`config.mk`:
```
export PLATFORM = asap7
export DESIGN_NAME = trap_ctrl
export DESIGN_NICKNAME = d
export VERILOG_FILES = /design/src/rtl/trap_ctrl_pkg.sv /design/src/rtl/trap_ctrl_irq_prio_enc.sv /design/src/rtl/trap_ctrl.sv
export SDC_FILE = /design/constraint.sdc
export NUM_CORES = 1
export LEC_CHECK = 0
export BUFFER_PORTS_ARGS = -buffer_cell BUFx2_ASAP7_75t_R
export CORE_ASPECT_RATIO = 0.5
export CORE_MARGIN = 1
export CORE_UTILIZATION = 25
export CORNER = TC
export CTS_CLUSTER_DIAMETER = 50
export DETAILED_ROUTE_END_ITERATION = 7
export PLACE_DENSITY = 0.5
export SLEW_MARGIN = 20
export SYNTH_ARGS = -nofsm -noshare
export SYNTH_HDL_FRONTEND = slang
export SYNTH_SLANG_ARGS = --single-unit
```
`constraint.sdc`:
```
# times in ps, capacitances in fF
create_clock -name clk -period 1375 [get_ports clk]
set_input_delay 68.75 -clock clk [delete_from_list [all_inputs] [get_ports clk]]
set_output_delay 68.75 -clock clk [all_outputs]
set_load 5 [all_outputs]
```
`src/rtl/trap_ctrl_pkg.sv`:
```
// Shared types and constants for the pipeline/trap controller.
// Interrupt-enable bit positions and the vectored-trap helpers live here.
package trap_ctrl_pkg;

    localparam int MSIP           = 3;
    localparam int MTIP           = 7;
    localparam int MEIP           = 11;
    localparam int LOCAL_IRQ_BASE = 16;

    // Bit 5 is the interrupt flag, so exception and interrupt codes never collide.
    typedef enum logic [5:0] {
        CAUSE_INSN_MISALIGN  = 6'h00,
        CAUSE_INSN_ACCESS    = 6'h01,
        CAUSE_ILLEGAL_INSN   = 6'h02,
        CAUSE_BREAKPOINT     = 6'h03,
        CAUSE_LOAD_MISALIGN  = 6'h04,
        CAUSE_LOAD_ACCESS    = 6'h05,
        CAUSE_STORE_MISALIGN = 6'h06,
        CAUSE_STORE_ACCESS   = 6'h07,
        CAUSE_ECALL_M        = 6'h0B,
        CAUSE_IRQ_MSI        = 6'h23,
        CAUSE_IRQ_MTI        = 6'h27,
        CAUSE_IRQ_MEI        = 6'h2B,
        CAUSE_IRQ_LOCAL0     = 6'h30
    } trap_cause_e;

    typedef enum logic [1:0] {
        MTVEC_DIRECT   = 2'd0,
        MTVEC_VECTORED = 2'd1
    } mtvec_mode_e;

    typedef enum logic {
        RUN   = 1'b0,
        FLUSH = 1'b1
    } ctrl_state_e;

    function automatic logic [31:0] irq_mask(input int num_local);
        logic [31:0] m;
        m       = 32'd0;
        m[MSIP] = 1'b1;
        m[MTIP] = 1'b1;
        m[MEIP] = 1'b1;
        for (int i = 0; i < 16; i++) begin
            if (i < num_local) m[LOCAL_IRQ_BASE + i] = 1'b1;
            else               m[LOCAL_IRQ_BASE + i] = 1'b0;
        end
        return m;
    endfunction

endpackage

```
`src/rtl/trap_ctrl_irq_prio_enc.sv`:
```
// Machine interrupt priority encoder: MEI > MSI > MTI > local lines (lowest index first).
// The input is expected to be already masked to the implemented interrupt bits.
module irq_prio_enc
    import trap_ctrl_pkg::*;
#(
    parameter int NUM_LOCAL_IRQ = 16
) (
    input  logic [31:0] pend_i,
    output logic        valid_o,
    output logic [4:0]  code_o
);

    // Fixed-priority selection of the winning interrupt code.
    always_comb begin
        valid_o = |pend_i;
        code_o  = 5'd0;
        if (pend_i[MEIP]) begin
            code_o = 5'(MEIP);
        end else if (pend_i[MSIP]) begin
            code_o = 5'(MSIP);
        end else if (pend_i[MTIP]) begin
            code_o = 5'(MTIP);
        end else begin
            for (int i = 15; i >= 0; i--) begin
                code_o = ((i < NUM_LOCAL_IRQ) && pend_i[LOCAL_IRQ_BASE + i])
                         ? 5'(LOCAL_IRQ_BASE + i) : code_o;
            end
        end
    end

endmodule

```
`src/rtl/trap_ctrl.sv`:
```
// Fetch-PC / stall / flush controller with synchronous exceptions, machine interrupts
// and MRET; produces a registered trap record and commit pulses for the CSR file.
module trap_ctrl
    import trap_ctrl_pkg::*;
#(
    parameter int          NUM_LOCAL_IRQ = 16,
    parameter logic [31:0] RESET_PC      = 32'h0000_0000,
    parameter int          FLUSH_CYCLES  = 2
) (
    input  logic        clk,
    input  logic        reset,
    input  logic        retire_valid_i,
    input  logic [31:0] retire_pc_i,
    input  logic        exc_valid_i,
    input  logic [4:0]  exc_code_i,
    input  logic [31:0] exc_tval_i,
    input  logic        mret_i,
    input  logic        branched_i,
    input  logic [31:0] new_pc_i,
    input  logic        stall_req_i,
    input  logic        mstatus_mie_i,
    input  logic [31:0] mie_i,
    input  logic [31:0] mip_i,
    input  logic [29:0] mtvec_base_i,
    input  logic [1:0]  mtvec_mode_i,
    input  logic [31:0] mepc_i,
    output logic [31:0] pc_o,
    output logic        fetch_stall_o,
    output logic        decode_stall_o,
    output logic        execute_stall_o,
    output logic        memory_stall_o,
    output logic        wb_stall_o,
    output logic        flush_o,
    output logic        trap_taken_o,
    output logic        mret_taken_o,
    output logic [31:0] trap_cause_o,
    output logic [31:0] trap_value_o,
    output logic [31:0] trap_epc_o
);

    localparam logic [31:0] IRQ_MASK  = irq_mask(NUM_LOCAL_IRQ);
    localparam logic [2:0]  FLUSH_TOP = 3'(FLUSH_CYCLES - 1);

    ctrl_state_e state_q, state_d;
    logic [2:0]  cnt_q, cnt_d;
    logic [31:0] pc_q, pc_d;
    logic        trap_taken_q, trap_taken_d;
    logic        mret_taken_q, mret_taken_d;
    logic [31:0] cause_q, cause_d;
    logic [31:0] value_q, value_d;
    logic [31:0] epc_q, epc_d;

    logic [31:0] pend_s;
    logic        irq_valid_s;
    logic [4:0]  irq_code_s;
    logic [31:0] trap_base_s;
    logic [31:0] irq_target_s;

    assign pend_s = mie_i & mip_i & IRQ_MASK;

    irq_prio_enc #(
        .NUM_LOCAL_IRQ (NUM_LOCAL_IRQ)
    ) u_prio (
        .pend_i  (pend_s),
        .valid_o (irq_valid_s),
        .code_o  (irq_code_s)
    );

    assign trap_base_s  = {mtvec_base_i, 2'b00};
    assign irq_target_s = (mtvec_mode_i == MTVEC_VECTORED)
                          ? (trap_base_s + {25'd0, irq_code_s, 2'b00}) : trap_base_s;

    // Next-state: event priority in RUN, flush countdown in FLUSH.
    always_comb begin
        state_d      = state_q;
        cnt_d        = cnt_q;
        pc_d         = pc_q;
        trap_taken_d = 1'b0;
        mret_taken_d = 1'b0;
        cause_d      = cause_q;
        value_d      = value_q;
        epc_d        = epc_q;
        case (state_q)
            RUN: begin
                if (stall_req_i) begin
                    pc_d = pc_q;
                end else if (exc_valid_i && retire_valid_i) begin
                    pc_d         = trap_base_s;
                    cause_d      = {27'd0, exc_code_i};
                    value_d      = exc_tval_i;
                    epc_d        = retire_pc_i;
                    trap_taken_d = 1'b1;
                    state_d      = FLUSH;
                    cnt_d        = FLUSH_TOP;
                end else if (mstatus_mie_i && retire_valid_i && irq_valid_s) begin
                    pc_d         = irq_target_s;
                    cause_d      = {1'b1, 26'd0, irq_code_s};
                    value_d      = 32'd0;
                    epc_d        = retire_pc_i;
                    trap_taken_d = 1'b1;
                    state_d      = FLUSH;
                    cnt_d        = FLUSH_TOP;
                end else if (mret_i && retire_valid_i) begin
                    pc_d         = mepc_i;
                    mret_taken_d = 1'b1;
                    state_d      = FLUSH;
                    cnt_d        = FLUSH_TOP;
                end else if (branched_i) begin
                    pc_d    = new_pc_i;
                    state_d = FLUSH;
                    cnt_d   = FLUSH_TOP;
                end else begin
                    pc_d = pc_q + 32'd4;
                end
            end
            FLUSH: begin
                if (cnt_q == 3'd0) begin
                    state_d = RUN;
                end else begin
                    cnt_d = cnt_q - 3'd1;
                end
            end
            default: begin
                state_d = RUN;
                cnt_d   = 3'd0;
            end
        endcase
    end

    // Controller state, PC and trap record registers.
    always_ff @(posedge clk or negedge reset) begin
        if (!reset) begin
            state_q      <= RUN;
            cnt_q        <= 3'd0;
            pc_q         <= RESET_PC;
            trap_taken_q <= 1'b0;
            mret_taken_q <= 1'b0;
            cause_q      <= 32'd0;
            value_q      <= 32'd0;
            epc_q        <= 32'd0;
        end else begin
            state_q      <= state_d;
            cnt_q        <= cnt_d;
            pc_q         <= pc_d;
            trap_taken_q <= trap_taken_d;
            mret_taken_q <= mret_taken_d;
            cause_q      <= cause_d;
            value_q      <= value_d;
            epc_q        <= epc_d;
        end
    end

    // Memory waits must freeze the front of the pipe in the same cycle, so stalls follow stall_req_i directly.
    assign fetch_stall_o   = stall_req_i | (state_q == FLUSH);
    assign decode_stall_o  = stall_req_i;
    assign execute_stall_o = stall_req_i;
    assign memory_stall_o  = stall_req_i;
    assign wb_stall_o      = 1'b0;
    assign flush_o         = (state_q == FLUSH);
    assign pc_o            = pc_q;
    assign trap_taken_o    = trap_taken_q;
    assign mret_taken_o    = mret_taken_q;
    assign trap_cause_o    = cause_q;
    assign trap_value_o    = value_q;
    assign trap_epc_o      = epc_q;

endmodule

```
# After elaboration in Yosys (flattened, before gate mapping)

Cells that the tools add are included.

$add $sub $neg: 3
Equality and inequality tests: 4
Mux-type cells: 53
Bitwise operators: 4
Reductions and logical operators: 10

Operators with widths:

| cell                    | number |
|---|---|
| $mux W32                | 11 |
| $mux W5                 | 19 |
| $add A32 B3 Y32 const B | 1 |
| $add A32 B7 Y32         | 1 |
| $and A32 B32 Y32        | 1 |
| $reduce_or A19 Y1       | 1 |
| $mux W3                 | 6 |
| $mux W1                 | 15 |
| $pmux W3 S2             | 1 |
| $reduce_and A3 Y1       | 2 |
| $ne A5 B5 Y1 const B    | 1 |
| $logic_and A1 B1 Y1     | 4 |
| $ne A2 B2 Y1 const B    | 2 |
| $logic_not A3 Y1        | 1 |
| $sub A3 B1 Y3 const B   | 1 |
| $eq A2 B1 Y1 const B    | 1 |
| $not A1 Y1              | 2 |
| $pmux W1 S2             | 1 |
| $reduce_and A2 Y1       | 1 |
| $reduce_bool A2 Y1      | 1 |
| $or A1 B1 Y1            | 1 |

Bits in registers: 134
Input bits: 237
Output and inout bits: 136
Logic and storage cells: 82

# Longest topological paths before layout

Gate-level depths: netlist of run 1.

Word-level depth: 24
Gate-level depth with buffers: 15
Depth with buffers taken out: 15

# By module

A second synthesis of run 1 with hierarchy kept.

Cells, all modules: 931
Area, all modules: 116.553 um^2

By module, submodules not included:

| module       | instances | cells an instance | area each (um^2) | seq. area each (um^2) |
|---|---|---|---|---|
| trap_ctrl    | 1         | 885               | 112.470          | 40.941 |
| irq_prio_enc | 1         | 46                | 4.082            | 0.000 |

# Least setup slack after synthesis of run 1

No wires, ideal clock.

Path kind: register to register
Start: register pc_q[2], in the netlist pc_o[2]
End: register pc_q[24], in the netlist pc_o[24]
Library setup time: 8.7 ps
Arrival time: 454.8 ps
Required time: 1,366.3 ps
Path slack: 911.5 ps
Cell stages (with the launch flop): 12
Path buffers: 2
Period minus slack after synthesis: 463.5 ps
Cell sequence: DFFASRHQNx1 > OR4x1 > BUFx3 > OR5x1 > OR4x1 > BUFx6f > OR4x1 > XNOR2x1 > AO221x1 > OA211x2 > AO221x1 > OR3x1

Word-level cells in the longest chain between the ends: 5

Ends and longest elaborated chain:

| element                | RTL line         | source |
|---|---|---|
| start, declared        | trap_ctrl.sv:46  | `logic [31:0] pc_q, pc_d;` |
| start signal, assigned | trap_ctrl.sv:144 | `pc_q <= pc_d;` |
| $add A32 B3 Y32        | trap_ctrl.sv:113 | `pc_d = pc_q + 32'd4;` |
| $mux W32               | trap_ctrl.sv:108 | `end else if (branched_i) begin` |
| $mux W32               | trap_ctrl.sv:103 | `end else if (mret_i && retire_valid_i) begin` |
| $mux W32               | trap_ctrl.sv:95  | `end else if (mstatus_mie_i && retire_valid_i && irq_valid_s) begin` |
| $mux W32               | trap_ctrl.sv:87  | `end else if (exc_valid_i && retire_valid_i) begin` |

Every way passes these cells.
A chain may end at the register's enable or synchronous reset.

# Final worst setup path of run 1

Start: input mip_i[16]
End: register cause_q[2], in the netlist trap_cause_o[2]

Word-level cells in the longest chain between the ends: 7
Elaborated cells between the ends (all ways): 11
Those cells by class: 6 x mux; 1 x bitwise; 4 x reduce/logical

Ends and longest elaborated chain:

| element              | RTL line                     | source |
|---|---|---|
| start, declared      | trap_ctrl.sv:23              | `input logic [31:0] mip_i,` |
| $and A32 B32 Y32 (*) | trap_ctrl.sv:59              | `assign pend_s = mie_i & mip_i & IRQ_MASK;` |
| $mux W5              | trap_ctrl_irq_prio_enc.sv:26 | `? 5'(LOCAL_IRQ_BASE + i) : code_o;` |
| $mux W5              | trap_ctrl_irq_prio_enc.sv:21 | `end else if (pend_i[MTIP]) begin` |
| $mux W5              | trap_ctrl_irq_prio_enc.sv:19 | `end else if (pend_i[MSIP]) begin` |
| $mux W5              | trap_ctrl_irq_prio_enc.sv:17 | `if (pend_i[MEIP]) begin` |
| $mux W32             | trap_ctrl.sv:95              |  |
| $mux W32             | trap_ctrl.sv:87              |  |
| end signal, assigned | trap_ctrl.sv:147             | `cause_q <= cause_d;` |
| end, declared        | trap_ctrl.sv:49              | `logic [31:0] cause_q, cause_d;` |

Every way passes the cells marked *; elsewhere a longest branch is shown, timed or not. The select of a mux whose other input is x is not followed.

==> results.ini, run 1 <==
[outcome]
status=completed

[worst_setup_path]
worstPathRequired_ps=1414
start_kind=input pin
ff2ff_path_depth=9
arrival_ps=594
r2r_slack_ps=851
cp_max_fo=70
cp-end-kind=register
worstSetupPathType=in2reg
r2r_start=flush_o
reg2reg_to=trap_cause_o[2]

[pwr]
p_per_area_nw_per_um2=3707
p_seq_share_pct=30.9
combPwrFrac_pct=57.1
p_sw_mw=0.2562
finalPower_mw=0.5639
power_switching_share_pct=45.44
leakagePower_nw=101.5
p_int_mw=0.3076
vdd_ir_drop_max_uv=1166
p_clk_share_pct=12.0

[hold_path]
hold_path_class=in2async

[sta]
holdWs_ps=16.31
slew-limit-headroom_pct=24.11
skew_ps=4.164
fmax_ghz=1.803
drv_slew=0
min_period_over_period_pct=40.33
rsz0062_at_grt=false
fin_ws_ps=820.4
finalCriticalPeriod_ps=554.6
hold_viol=0
setup_viol=0
tightest_slew_ps=242.9
final.setup.tns_ps=0

[floorplanning]
coreArea_um2=478.7
initial_utilization_pct=25.39
num_rows=57
die_w_um=33.18
die_h_um=17.59
num_io_pins=373
die-area_um2=583.6

[yosys]
netlist_area_um2=121.5
ys_seq_area_share_pct=33.69
yosys.area.top_type=DFFASRHQNx1
synth.area.top_cells=DFFASRHQNx1, AO21x1, BUFx2, INVx1, AND2x2
ys_ff_latch=108
synth.yosys.warnings=1
synthArstFlopShare_pct=100.0
synthCells=973
yosysMostFrequentCell=INVx1
synth_commonest_cells=INVx1, AO21x1, DFFASRHQNx1
ys.flop_type=DFFASRHQNx1
ys_types=41
avgSynthCellArea_um2=0.1249
synth_largest_type_area_fraction_pct=33.69

[placed_design]
dp_cells=1485
place_area_um2=148.8
hpwl_mm=3.209
dpl_worst_slack_ps=768.8
port_buffers=319
gp_congestion=0.5936

[layout]
final_util_pct=31.78
finalNetCount=1593
n_antenna_cell=0
fin_cells=1503
drive_above_1_share_pct=38.90
final_area_um2=152.1
syn2layout_area_growth_pct=25.17

[flow_run]
cap_violations=0

[clocking]
htreeDepth=3
cts_buffers=9
ctsResizeCount=0
ctsHoldBuffers=0
clk_latency_ps=60
cts_setup_buffers=0
cts_tree=done
cts_root_buf=BUFx8
clock-sinks=108
clkTransAtPathRegs_ps=23
clk_path_buf_depth=2

[grt]
grt_max_degree=71
grtUsageTotal_pct=8.426
grt_pass1_vias=11187
grt.overflow.total=0
grt_pass1_wl_mm=6.112

[routing]
dr.pass1.iters=4
drc=0
wire_per_inst_um=2.815
drt-initial-drc-count=328
routed_wl_mm=4.231
viasPerCell=7.802
postRouteAntennaNets=0
vias=11727

## worst max-delay path: stages
cell     delay [ps]
BUFx2            24
AOI22x1          34
AND5x1           54
NAND2x1          16
OAI21x1          14
BUFx3            49
AO21x2           38
BUFx3            67
INVx1            40
BUFx3            53
OA211x2          66
AOI21x1          14
## registers in the layout (all words and copies together) (netlist names)
signal,cells
trap_taken_o,1
trap_cause_o,6
cnt_q,3
flush_o,1
pc_o,32
mret_taken_o,1
trap_epc_o,32
trap_value_o,32
## cell families after synthesis
family	Yosys count	share of synthesized area (%)
compound gates	336	31.89
xor+xnor	22	2.915
fa+ha+maj	1	0.1680
buf+inv	236	10.73
flops	108	33.69
other cells	2	0.07199
simple gates	268	20.54
## power groups by stage
stage / logic (mW) / clock network (mW) / registers [mW]
finish: 0.322 / 0.0677 / 0.174
global route: 0.334 / 0.0721 / 0.177
CTS: 0.323 / 0.0693 / 0.174
detailed placement: 0.322 / 0 / 0.177
global placement: 0.321 / 0 / 0.177
floorplan: 0.241 / 0 / 0.172
## per-layer routing
layer	vias to the layer above	global-route usage (%)	wire length, µm
M3	850	18.37	2110
M2	6386	16.22	1392
M1	4120	-	-
M5	2	4.667	441
M6	0	0	0
M7	-	0	0
M4	369	1.862	285
## cells in the final DEF, fill, tap and decap left out, types with 12 or more instances in the layout
master and instances:
AOI21x1 14, OR3x1 32, OA211x2 33, AO22x1 12, TIELOx1 27, AO221x1 28, AND3x1 40, XNOR2x2 21
AND2x2 65, OAI21x1 22, AO32x1 38, AND4x1 28, TIEHIx1 108, AOI22x1 12, DFFASRHQNx1 108, NAND2x1 40
AO21x1 111, OR2x2 12, INVx1 146, BUFx2 318, AND5x1 18, OA21x2 34, OR4x1 16
## worst max-delay path by stage
| stage | start | end | slack, ps | cells past startpoint |
|---|---|---|---|---|
| floorplan | pc_o[2] | pc_o[24] | 911 | 11 |
| global placement | mip_i[16] | trap_cause_o[2] | 773 | 12 |
| detailed placement | mip_i[16] | trap_cause_o[2] | 769 | 12 |
| CTS | mip_i[16] | trap_cause_o[2] | 836 | 12 |
| global route | mip_i[16] | trap_cause_o[2] | 798 | 12 |
| finish | mip_i[16] | trap_cause_o[2] | 820 | 12 |
## final cells by class
type                            count  area, µm²
Timing Repair Buffer              328      24.17
Tap cell                          143      4.170
Tie cell                          135      5.905
Multi-Input combinational cell    627      67.48
Sequential cell                   108      40.94
Clock inverter                      7      1.487
Inverter                          146      6.386
Fill cell                        2373      326.6
Clock buffer                        9      1.575
(Power assumes the default switching activity.)
==> inputs of run 2 (changes only) <==
--- a/config.mk
+++ b/config.mk
@@ -12,7 +12,7 @@
 export CORNER = TC
 export CTS_CLUSTER_DIAMETER = 50
 export DETAILED_ROUTE_END_ITERATION = 7
-export PLACE_DENSITY = 0.5
+export PLACE_DENSITY = 0.51
 export SLEW_MARGIN = 20
 export SYNTH_ARGS = -nofsm -noshare
 export SYNTH_HDL_FRONTEND = slang
==> constraint.sdc (replaced) <==
# times in ps, capacitances in fF
create_clock -name clk -period 446 [get_ports clk]
set_input_delay 22.3 -clock clk [delete_from_list [all_inputs] [get_ports clk]]
set_output_delay 22.3 -clock clk [all_outputs]
set_load 5 [all_outputs]
==> run 2 against run 1 <==
Against the previous run:
- clock skew up 0.66 ps
- sequential power rose to 3.0 times the previous value
- via count up 4.4%
- largest cell class unchanged
- flip-flop and latch count unchanged
- sequential share of layout area down 2.1 points
- non-clock buffer count up 172
==> results.ini, run 2 (synthesis gave the netlist of run 1 again) <==
[floorplanning]
num_rows=57  ; unchanged
die-area_um2=583.6  ; unchanged
num_io_pins=373  ; unchanged
die_w_um=33.18  ; unchanged
coreArea_um2=478.7  ; unchanged
initial_utilization_pct=25.39  ; unchanged
die_h_um=17.59  ; unchanged

[worst_setup_path]
worstPathRequired_ps=500  ; was 1414 ps
start_kind=register  ; was input pin
cp-end-kind=register  ; unchanged
arrival_ps=496  ; was 594 ps
path_delay_family=simple AND/OR/NAND/NOR gates  ; was buffers and inverters
cp_cell_sequence=OR4x2 > OR5x1 > OR4x2 > OR4x1 > XNOR2x1 > AO221x1 > OA211x2 > AO221x1 > OR3x1  ; was BUFx2 > AOI22x1 > AND5x1 > NAND2x1 > OAI21x1 > BUFx3 > AO21x2 > BUFx3 > INVx1 > BUFx3 > OA211x2 > AOI21x1
worstSetupPathType=reg2reg  ; was in2reg
critical_path.max_stage_delay_ps=63  ; was 67 ps
cp_max_fo=8  ; was 70
critPathSlowestCell=DFFASRHQNx1  ; was BUFx3
cp_num_buf_inv=0  ; was 5

[sta]
skew_ps=4.823  ; was 4.164 ps
drv_slew=0  ; unchanged
holdWs_ps=3.588  ; was 16.31 ps
finalCriticalPeriod_ps=442.4
slew-limit-headroom_pct=22.10  ; was 24.11%
setup_viol=0  ; unchanged
fmax_ghz=2.260
fin_ws_ps=3.576  ; was 820.4 ps
min_period_over_period_pct=99.20
final.setup.tns_ps=0  ; unchanged
hold_viol=0  ; unchanged
rsz0062_at_grt=true  ; was false
tightest_slew_ps=249.3  ; was 242.9 ps

[routing]
wl_m4_um=256  ; was 285 µm
wire_per_inst_um=2.586  ; was 2.815 µm
viasPerCell=7.312  ; was 7.802
drt-initial-drc-count=270  ; was 328
vias=12240  ; was 11,727
routed_wl_mm=4.329  ; was 4.231 mm
dr.pass1.iters=4  ; unchanged
m2_length_mm=1.497  ; was 1.392 mm
wl_m3_mm=2.200  ; was 2.110 mm
postRouteAntennaNets=0  ; unchanged
drc=0  ; unchanged

[pwr]
finalPower_mw=1.777  ; was 0.5639 mW
p_per_area_nw_per_um2=10770  ; was 3707 nW/µm²
vdd_ir_drop_max_uv=3171  ; was 1166 µV
leakagePower_nw=115.9  ; was 101.5 nW

[clocking]
clkTransAtPathRegs_ps=20  ; was 23 ps
htreeDepth=3  ; unchanged
cts_tree=done  ; unchanged
clk_path_buf_depth=2  ; unchanged
cts_root_buf=BUFx8  ; unchanged
clock-sinks=108  ; unchanged
clk_latency_ps=60  ; about the same
cts_buffers=9  ; unchanged

[layout]
final_util_pct=34.48  ; was 31.78%
n_antenna_cell=0  ; unchanged
drive_above_1_share_pct=45.85  ; was 38.90%
final_area_um2=165.1  ; was 152.1 µm²
finalNetCount=1765  ; was 1,593
syn2layout_area_growth_pct=35.83  ; was 25.17%
fillCellCount=2484  ; was 2,373
mostFrequentLayoutCells=BUFx2, INVx1, AO21x1, DFFASRHQNx1, TIEHIx1  ; unchanged
layout_commonest_cell=BUFx2  ; unchanged
fin_cells=1674  ; was 1,503

[placed_design]
port_buffers=319  ; unchanged
dpl_worst_slack_ps=-1.181  ; was 768.8 ps
hpwl_mm=3.359  ; was 3.209 mm
dp_cells=1521  ; was 1,485
place_area_um2=152.2  ; was 148.8 µm²
gp_congestion=0.5866  ; was 0.5936

[grt]
grt_pass1_wl_mm=6.216  ; was 6.112 mm
grt_max_degree=88  ; was 71
grtUsageTotal_pct=8.578  ; was 8.426%
grt.overflow.total=0  ; unchanged
grt_pass1_vias=11310  ; was 11,187

[hold_path]
hold_path_class=in2reg  ; was in2async

[outcome]
status=completed  ; unchanged

[flow_run]
cap_violations=0  ; unchanged

==> run 2: layout make-up <==
cell class	instances	area (µm²)	area share (%)
Multi-Input combinational cell	627	67.51	40.90
Sequential cell	108	40.94	24.80
Timing Repair Buffer	500	37.44	22.68
Inverter	146	6.386	3.869
Tie cell	135	5.905	3.577
Tap cell	143	4.170	2.526
Clock buffer	10	1.750	1.060
Clock inverter	5	0.9623	0.5830
==> run 2: worst paths after layout <==
path	start	to	slack, ps	depth (start not counted)
max	pc_o[2]	pc_o[24]	4	9
min	exc_tval_i[11]	trap_value_o[11]	4	3
max reg2reg	pc_o[2]	pc_o[24]	4	9
min reg2reg	trap_cause_o[2]	trap_cause_o[2]	57	1
max in group asynchronous	reset	pc_o[6]	353	4
min in group asynchronous	reset	trap_value_o[28]	7	4
==> run 2: layer usage <==
| layer | up-vias | GRT usage (%) | part of all wire (%) |
|---|---|---|---|
| M2 | 6654 | 17.65 | 35 |
| M4 | 345 | 1.672 | 5.9 |
| M3 | 774 | 18.67 | 51 |
| M1 | 4463 | - | - |
| M5 | 2 | 3.700 | 8.6 |
| M7 | - | 0 | 0 |
| M6 | 2 | 0 | 0 |
==> run 2: where the power goes <==
| group | switching [mW] | leakage [nW] | internal (mW) |
|---|---|---|---|
| clock | 0.113 | 3.06 | 0.0843 |
| sequential | 0.0682 | 18.2 | 0.456 |
| combinational | 0.609 | 94.6 | 0.448 |
| total | 0.790 | 116 | 0.988 |
==> run 2: repair_timing <==
action | CTS | global route
endpoints found under the setup margin | 2 | 3
hold buffers | 117 | 17
pin swaps | 0 | 6
setup buffers | 0 | 4
gates resized for setup | 1 | 1
hold endpoints to repair | 89 | 21
==> run 2: tightest hold or removal path, cell delays in order <==
cell,delay [ps]
BUFx2,15
BUFx2,17
AO32x1,22
==> inputs of run 3 (changes only) <==
--- a/config.mk
+++ b/config.mk
@@ -12,8 +12,10 @@
 export CORNER = TC
 export CTS_CLUSTER_DIAMETER = 50
 export DETAILED_ROUTE_END_ITERATION = 7
-export PLACE_DENSITY = 0.51
+export PLACE_DENSITY = 0.52
 export SLEW_MARGIN = 20
 export SYNTH_ARGS = -nofsm -noshare
 export SYNTH_HDL_FRONTEND = slang
+export SYNTH_HIERARCHICAL = 1
+export SYNTH_MINIMUM_KEEP_SIZE = 0
 export SYNTH_SLANG_ARGS = --single-unit
==> run 3 against run 2 <==
Against the previous run:
- area after synthesis decreased by 4.1%
- routed wire length decreased by 3.6%
- largest cell class unchanged
- clock power increased by 3%
- total power decreased by 3.6%
- non-clock buffer count decreased by 47
- critical path depth increased by 6
- synthesized cell count decreased by 4.3%
- via count decreased by 3.4%
- sequential power increased by 3%
- die area decreased by 3.7%
- maximum frequency increased by 5.2%
- first-iteration DRC count increased by 4.1%
==> results.ini, run 3 <==
[pwr]
vdd_ir_drop_max_uv=3266  ; was 3171 µV
p_per_area_nw_per_um2=10870  ; was 10,770 nW/µm²
leakagePower_nw=111.8  ; was 115.9 nW
finalPower_mw=1.714  ; was 1.777 mW

[yosys]
synth.area.top_cells=DFFASRHQNx1, AO21x1, AND2x2, INVx1, BUFx2  ; was DFFASRHQNx1, AO21x1, BUFx2, INVx1, AND2x2
ys_seq_area_share_pct=35.13  ; was 33.69%
ys.flop_type=DFFASRHQNx1  ; unchanged
avgSynthCellArea_um2=0.1252  ; was 0.1249 µm²
synthCells=931  ; was 973
netlist_area_um2=116.6  ; was 121.5 µm²
ys_ff_latch=108  ; unchanged
yosys.area.top_type=DFFASRHQNx1  ; unchanged
synth_commonest_cells=INVx1, DFFASRHQNx1, AO21x1  ; was INVx1, AO21x1, DFFASRHQNx1
ys_types=42  ; was 41
synthArstFlopShare_pct=100.0  ; unchanged
synth.yosys.warnings=33  ; was 1
yosysMostFrequentCell=INVx1  ; unchanged
synth_largest_type_area_fraction_pct=35.13  ; was 33.69%

[layout]
drive_above_1_share_pct=46.81  ; was 45.85%
mostFrequentLayoutCells=BUFx2, INVx1, DFFASRHQNx1, TIEHIx1, AO21x1  ; was BUFx2, INVx1, AO21x1, DFFASRHQNx1, TIEHIx1
fin_cells=1600  ; was 1,674
syn2layout_area_growth_pct=35.23  ; was 35.83%
final_area_um2=157.6  ; was 165.1 µm²
final_util_pct=34.23  ; was 34.48%
layout_commonest_cell=BUFx2  ; unchanged
finalNetCount=1692  ; was 1,765
n_antenna_cell=0  ; unchanged

[routing]
drt-initial-drc-count=281  ; was 270
topRoutingLayerUsed=M5
routed_wl_mm=4.172  ; was 4.329 mm
drc=0  ; unchanged
postRouteAntennaNets=0  ; unchanged
wl_m4_um=256  ; unchanged
wl_m3_mm=2.252  ; was 2.200 mm
wire_per_inst_um=2.608  ; was 2.586 µm
vias=11821  ; was 12,240
dr.pass1.iters=4  ; unchanged
m2_length_mm=1.279  ; was 1.497 mm
viasPerCell=7.388  ; was 7.312

[clocking]
clk_latency_ps=59  ; was 60 ps
clkTransAtPathRegs_ps=21  ; was 20 ps
cts_root_buf=BUFx8  ; unchanged
cts_buffers=9  ; unchanged
clock-sinks=108  ; unchanged
cts_tree=done  ; unchanged
htreeDepth=3  ; unchanged
cts_setup_buffers=0  ; unchanged
ctsResizeCount=0  ; was 1
clk_path_buf_depth=2  ; unchanged

[floorplanning]
die_h_um=17.27  ; was 17.59 µm
num_io_pins=373  ; unchanged
die-area_um2=561.8  ; was 583.6 µm²
num_rows=56  ; was 57
initial_utilization_pct=25.31  ; was 25.39%
die_w_um=32.54  ; was 33.18 µm
coreArea_um2=460.5  ; was 478.7 µm²

[sta]
setup_viol=0  ; unchanged
hold_viol=0  ; unchanged
finalCriticalPeriod_ps=420.5  ; was 442.4 ps
rsz0062_at_grt=false  ; was true
min_period_over_period_pct=94.29  ; was 99.20%
drv_slew=0  ; unchanged
skew_ps=4.429  ; was 4.823 ps
slew-limit-headroom_pct=29.91  ; was 22.10%
tightest_slew_ps=224.3  ; was 249.3 ps
fmax_ghz=2.378  ; was 2.260 GHz
holdWs_ps=1.970  ; was 3.588 ps

[grt]
grt_pass1_vias=11483  ; was 11,310
grt_max_degree=62  ; was 88
grtUsageTotal_pct=8.648  ; was 8.578%
grt.overflow.total=0  ; unchanged
grt_pass1_wl_mm=6.128  ; was 6.216 mm

[hold_path]
hold_path_class=in2reg  ; unchanged

[worst_setup_path]
worstPathRequired_ps=486  ; was 500 ps
cp-end-kind=register  ; unchanged
arrival_ps=461  ; was 496 ps
cp_max_fo=6  ; was 8
start_kind=input pin  ; was register
worstSetupPathType=in2reg  ; was reg2reg

[flow_run]
cap_violations=0  ; unchanged

[outcome]
status=completed  ; unchanged

[placed_design]
hpwl_mm=3.260  ; was 3.359 mm
gp_congestion=0.5884  ; was 0.5866
place_area_um2=148.1  ; was 152.2 µm²
port_buffers=319  ; unchanged
dp_cells=1495  ; was 1,521

-- run 3: cell types whose count changed in the layout (fill, tap and decap cells not counted), sizes merged, moves of 10 or more --
| cell | change |
|---|---|
| AO21 | -11 |
| AOI22 | -10 |
| BUF | -47 |
| NAND2 | -25 |
| OA21 | +14 |
| TIELO | +13 |
| XOR2 | +13 |
-- run 3: cell families (layout without fill, tap and decap cells) --
kind of cell	count (synthesis)	after routing	synth area share (%)
AO/OA/AOI/OAI	293	293	28.10
AND/OR/NAND/NOR	265	265	21.25
buffers and inverters	231	613	11.03
flip-flops	108	108	35.13
XOR/XNOR	30	30	4.128
adder cells (fa/ha/maj)	2	2	0.2877
other	2	148	0.07506
-- run 3: timing repair --
action / CTS / global route
hold buffers: 67 / 22
endpoints found under the setup margin: 0 / 0
endpoints found under the hold margin: 77 / 22
-- run 3: area by class of cell --
cell class | instances | area, µm²
clock buffers | 10 | 1.779
tie cells | 148 | 6.474
well taps | 141 | 4.112
inverters | 144 | 6.313
clock inverters | 6 | 1.225
multi-input cells | 590 | 62.66
fillers | 2317 | 302.9
repair buffers | 453 | 34.10
flip-flops and latches | 108 | 40.94
-- run 3: worst max-delay path, stage by stage --
cell	delay [ps]
BUFx2	13
AND2x2	20
INVx1	9
OA211x2	37
OA211x2	32
OR3x1	30
AO221x1	44
FAx1	41
INVx1	14
AND3x1	30
AO21x1	34
NAND2x1	38
OA31x2	40
OA21x2	21
OA222x2	33
-- run 3: stage by stage --
step	TNS, ps	setup WS [ps]
CTS	0	27.75
global placement	-278.5	-30.48
floorplan	0	4.330
detailed placement	-384.6	-34.94
global route	0	14.86
finish	0	25.46
-- run 3: path summary, 6_finish.rpt --
check	startpoint	end	slack (ps)	cells past startpoint
worst max-delay path	mie_i[28]	pc_o[28]	25	15
min in group asynchronous	reset	trap_cause_o[1]	3	2
max in group asynchronous	reset	trap_epc_o[31]	306	3
worst min-delay path	exc_tval_i[1]	trap_value_o[1]	2	3
worst max register to register	pc_o[12]	pc_o[18]	38	7
worst min register to register	trap_value_o[22]	trap_value_o[22]	68	2
-- run 3: per-layer routing --
| layer | GRT usage, % | vias up |
|---|---|---|
| M2 | 15.56 | 6368 |
| M6 | 0 | 0 |
| M4 | 1.431 | 391 |
| M3 | 20.38 | 890 |
| M7 | 0 | - |
| M5 | 4.443 | 0 |
| M1 | - | 4172 |
-- run 3: report_power, final --
part           internal [mW]  total (mW)  switching (mW)
clock network         0.0875       0.203           0.115
logic                  0.397       0.970           0.572
registers              0.457       0.541          0.0848
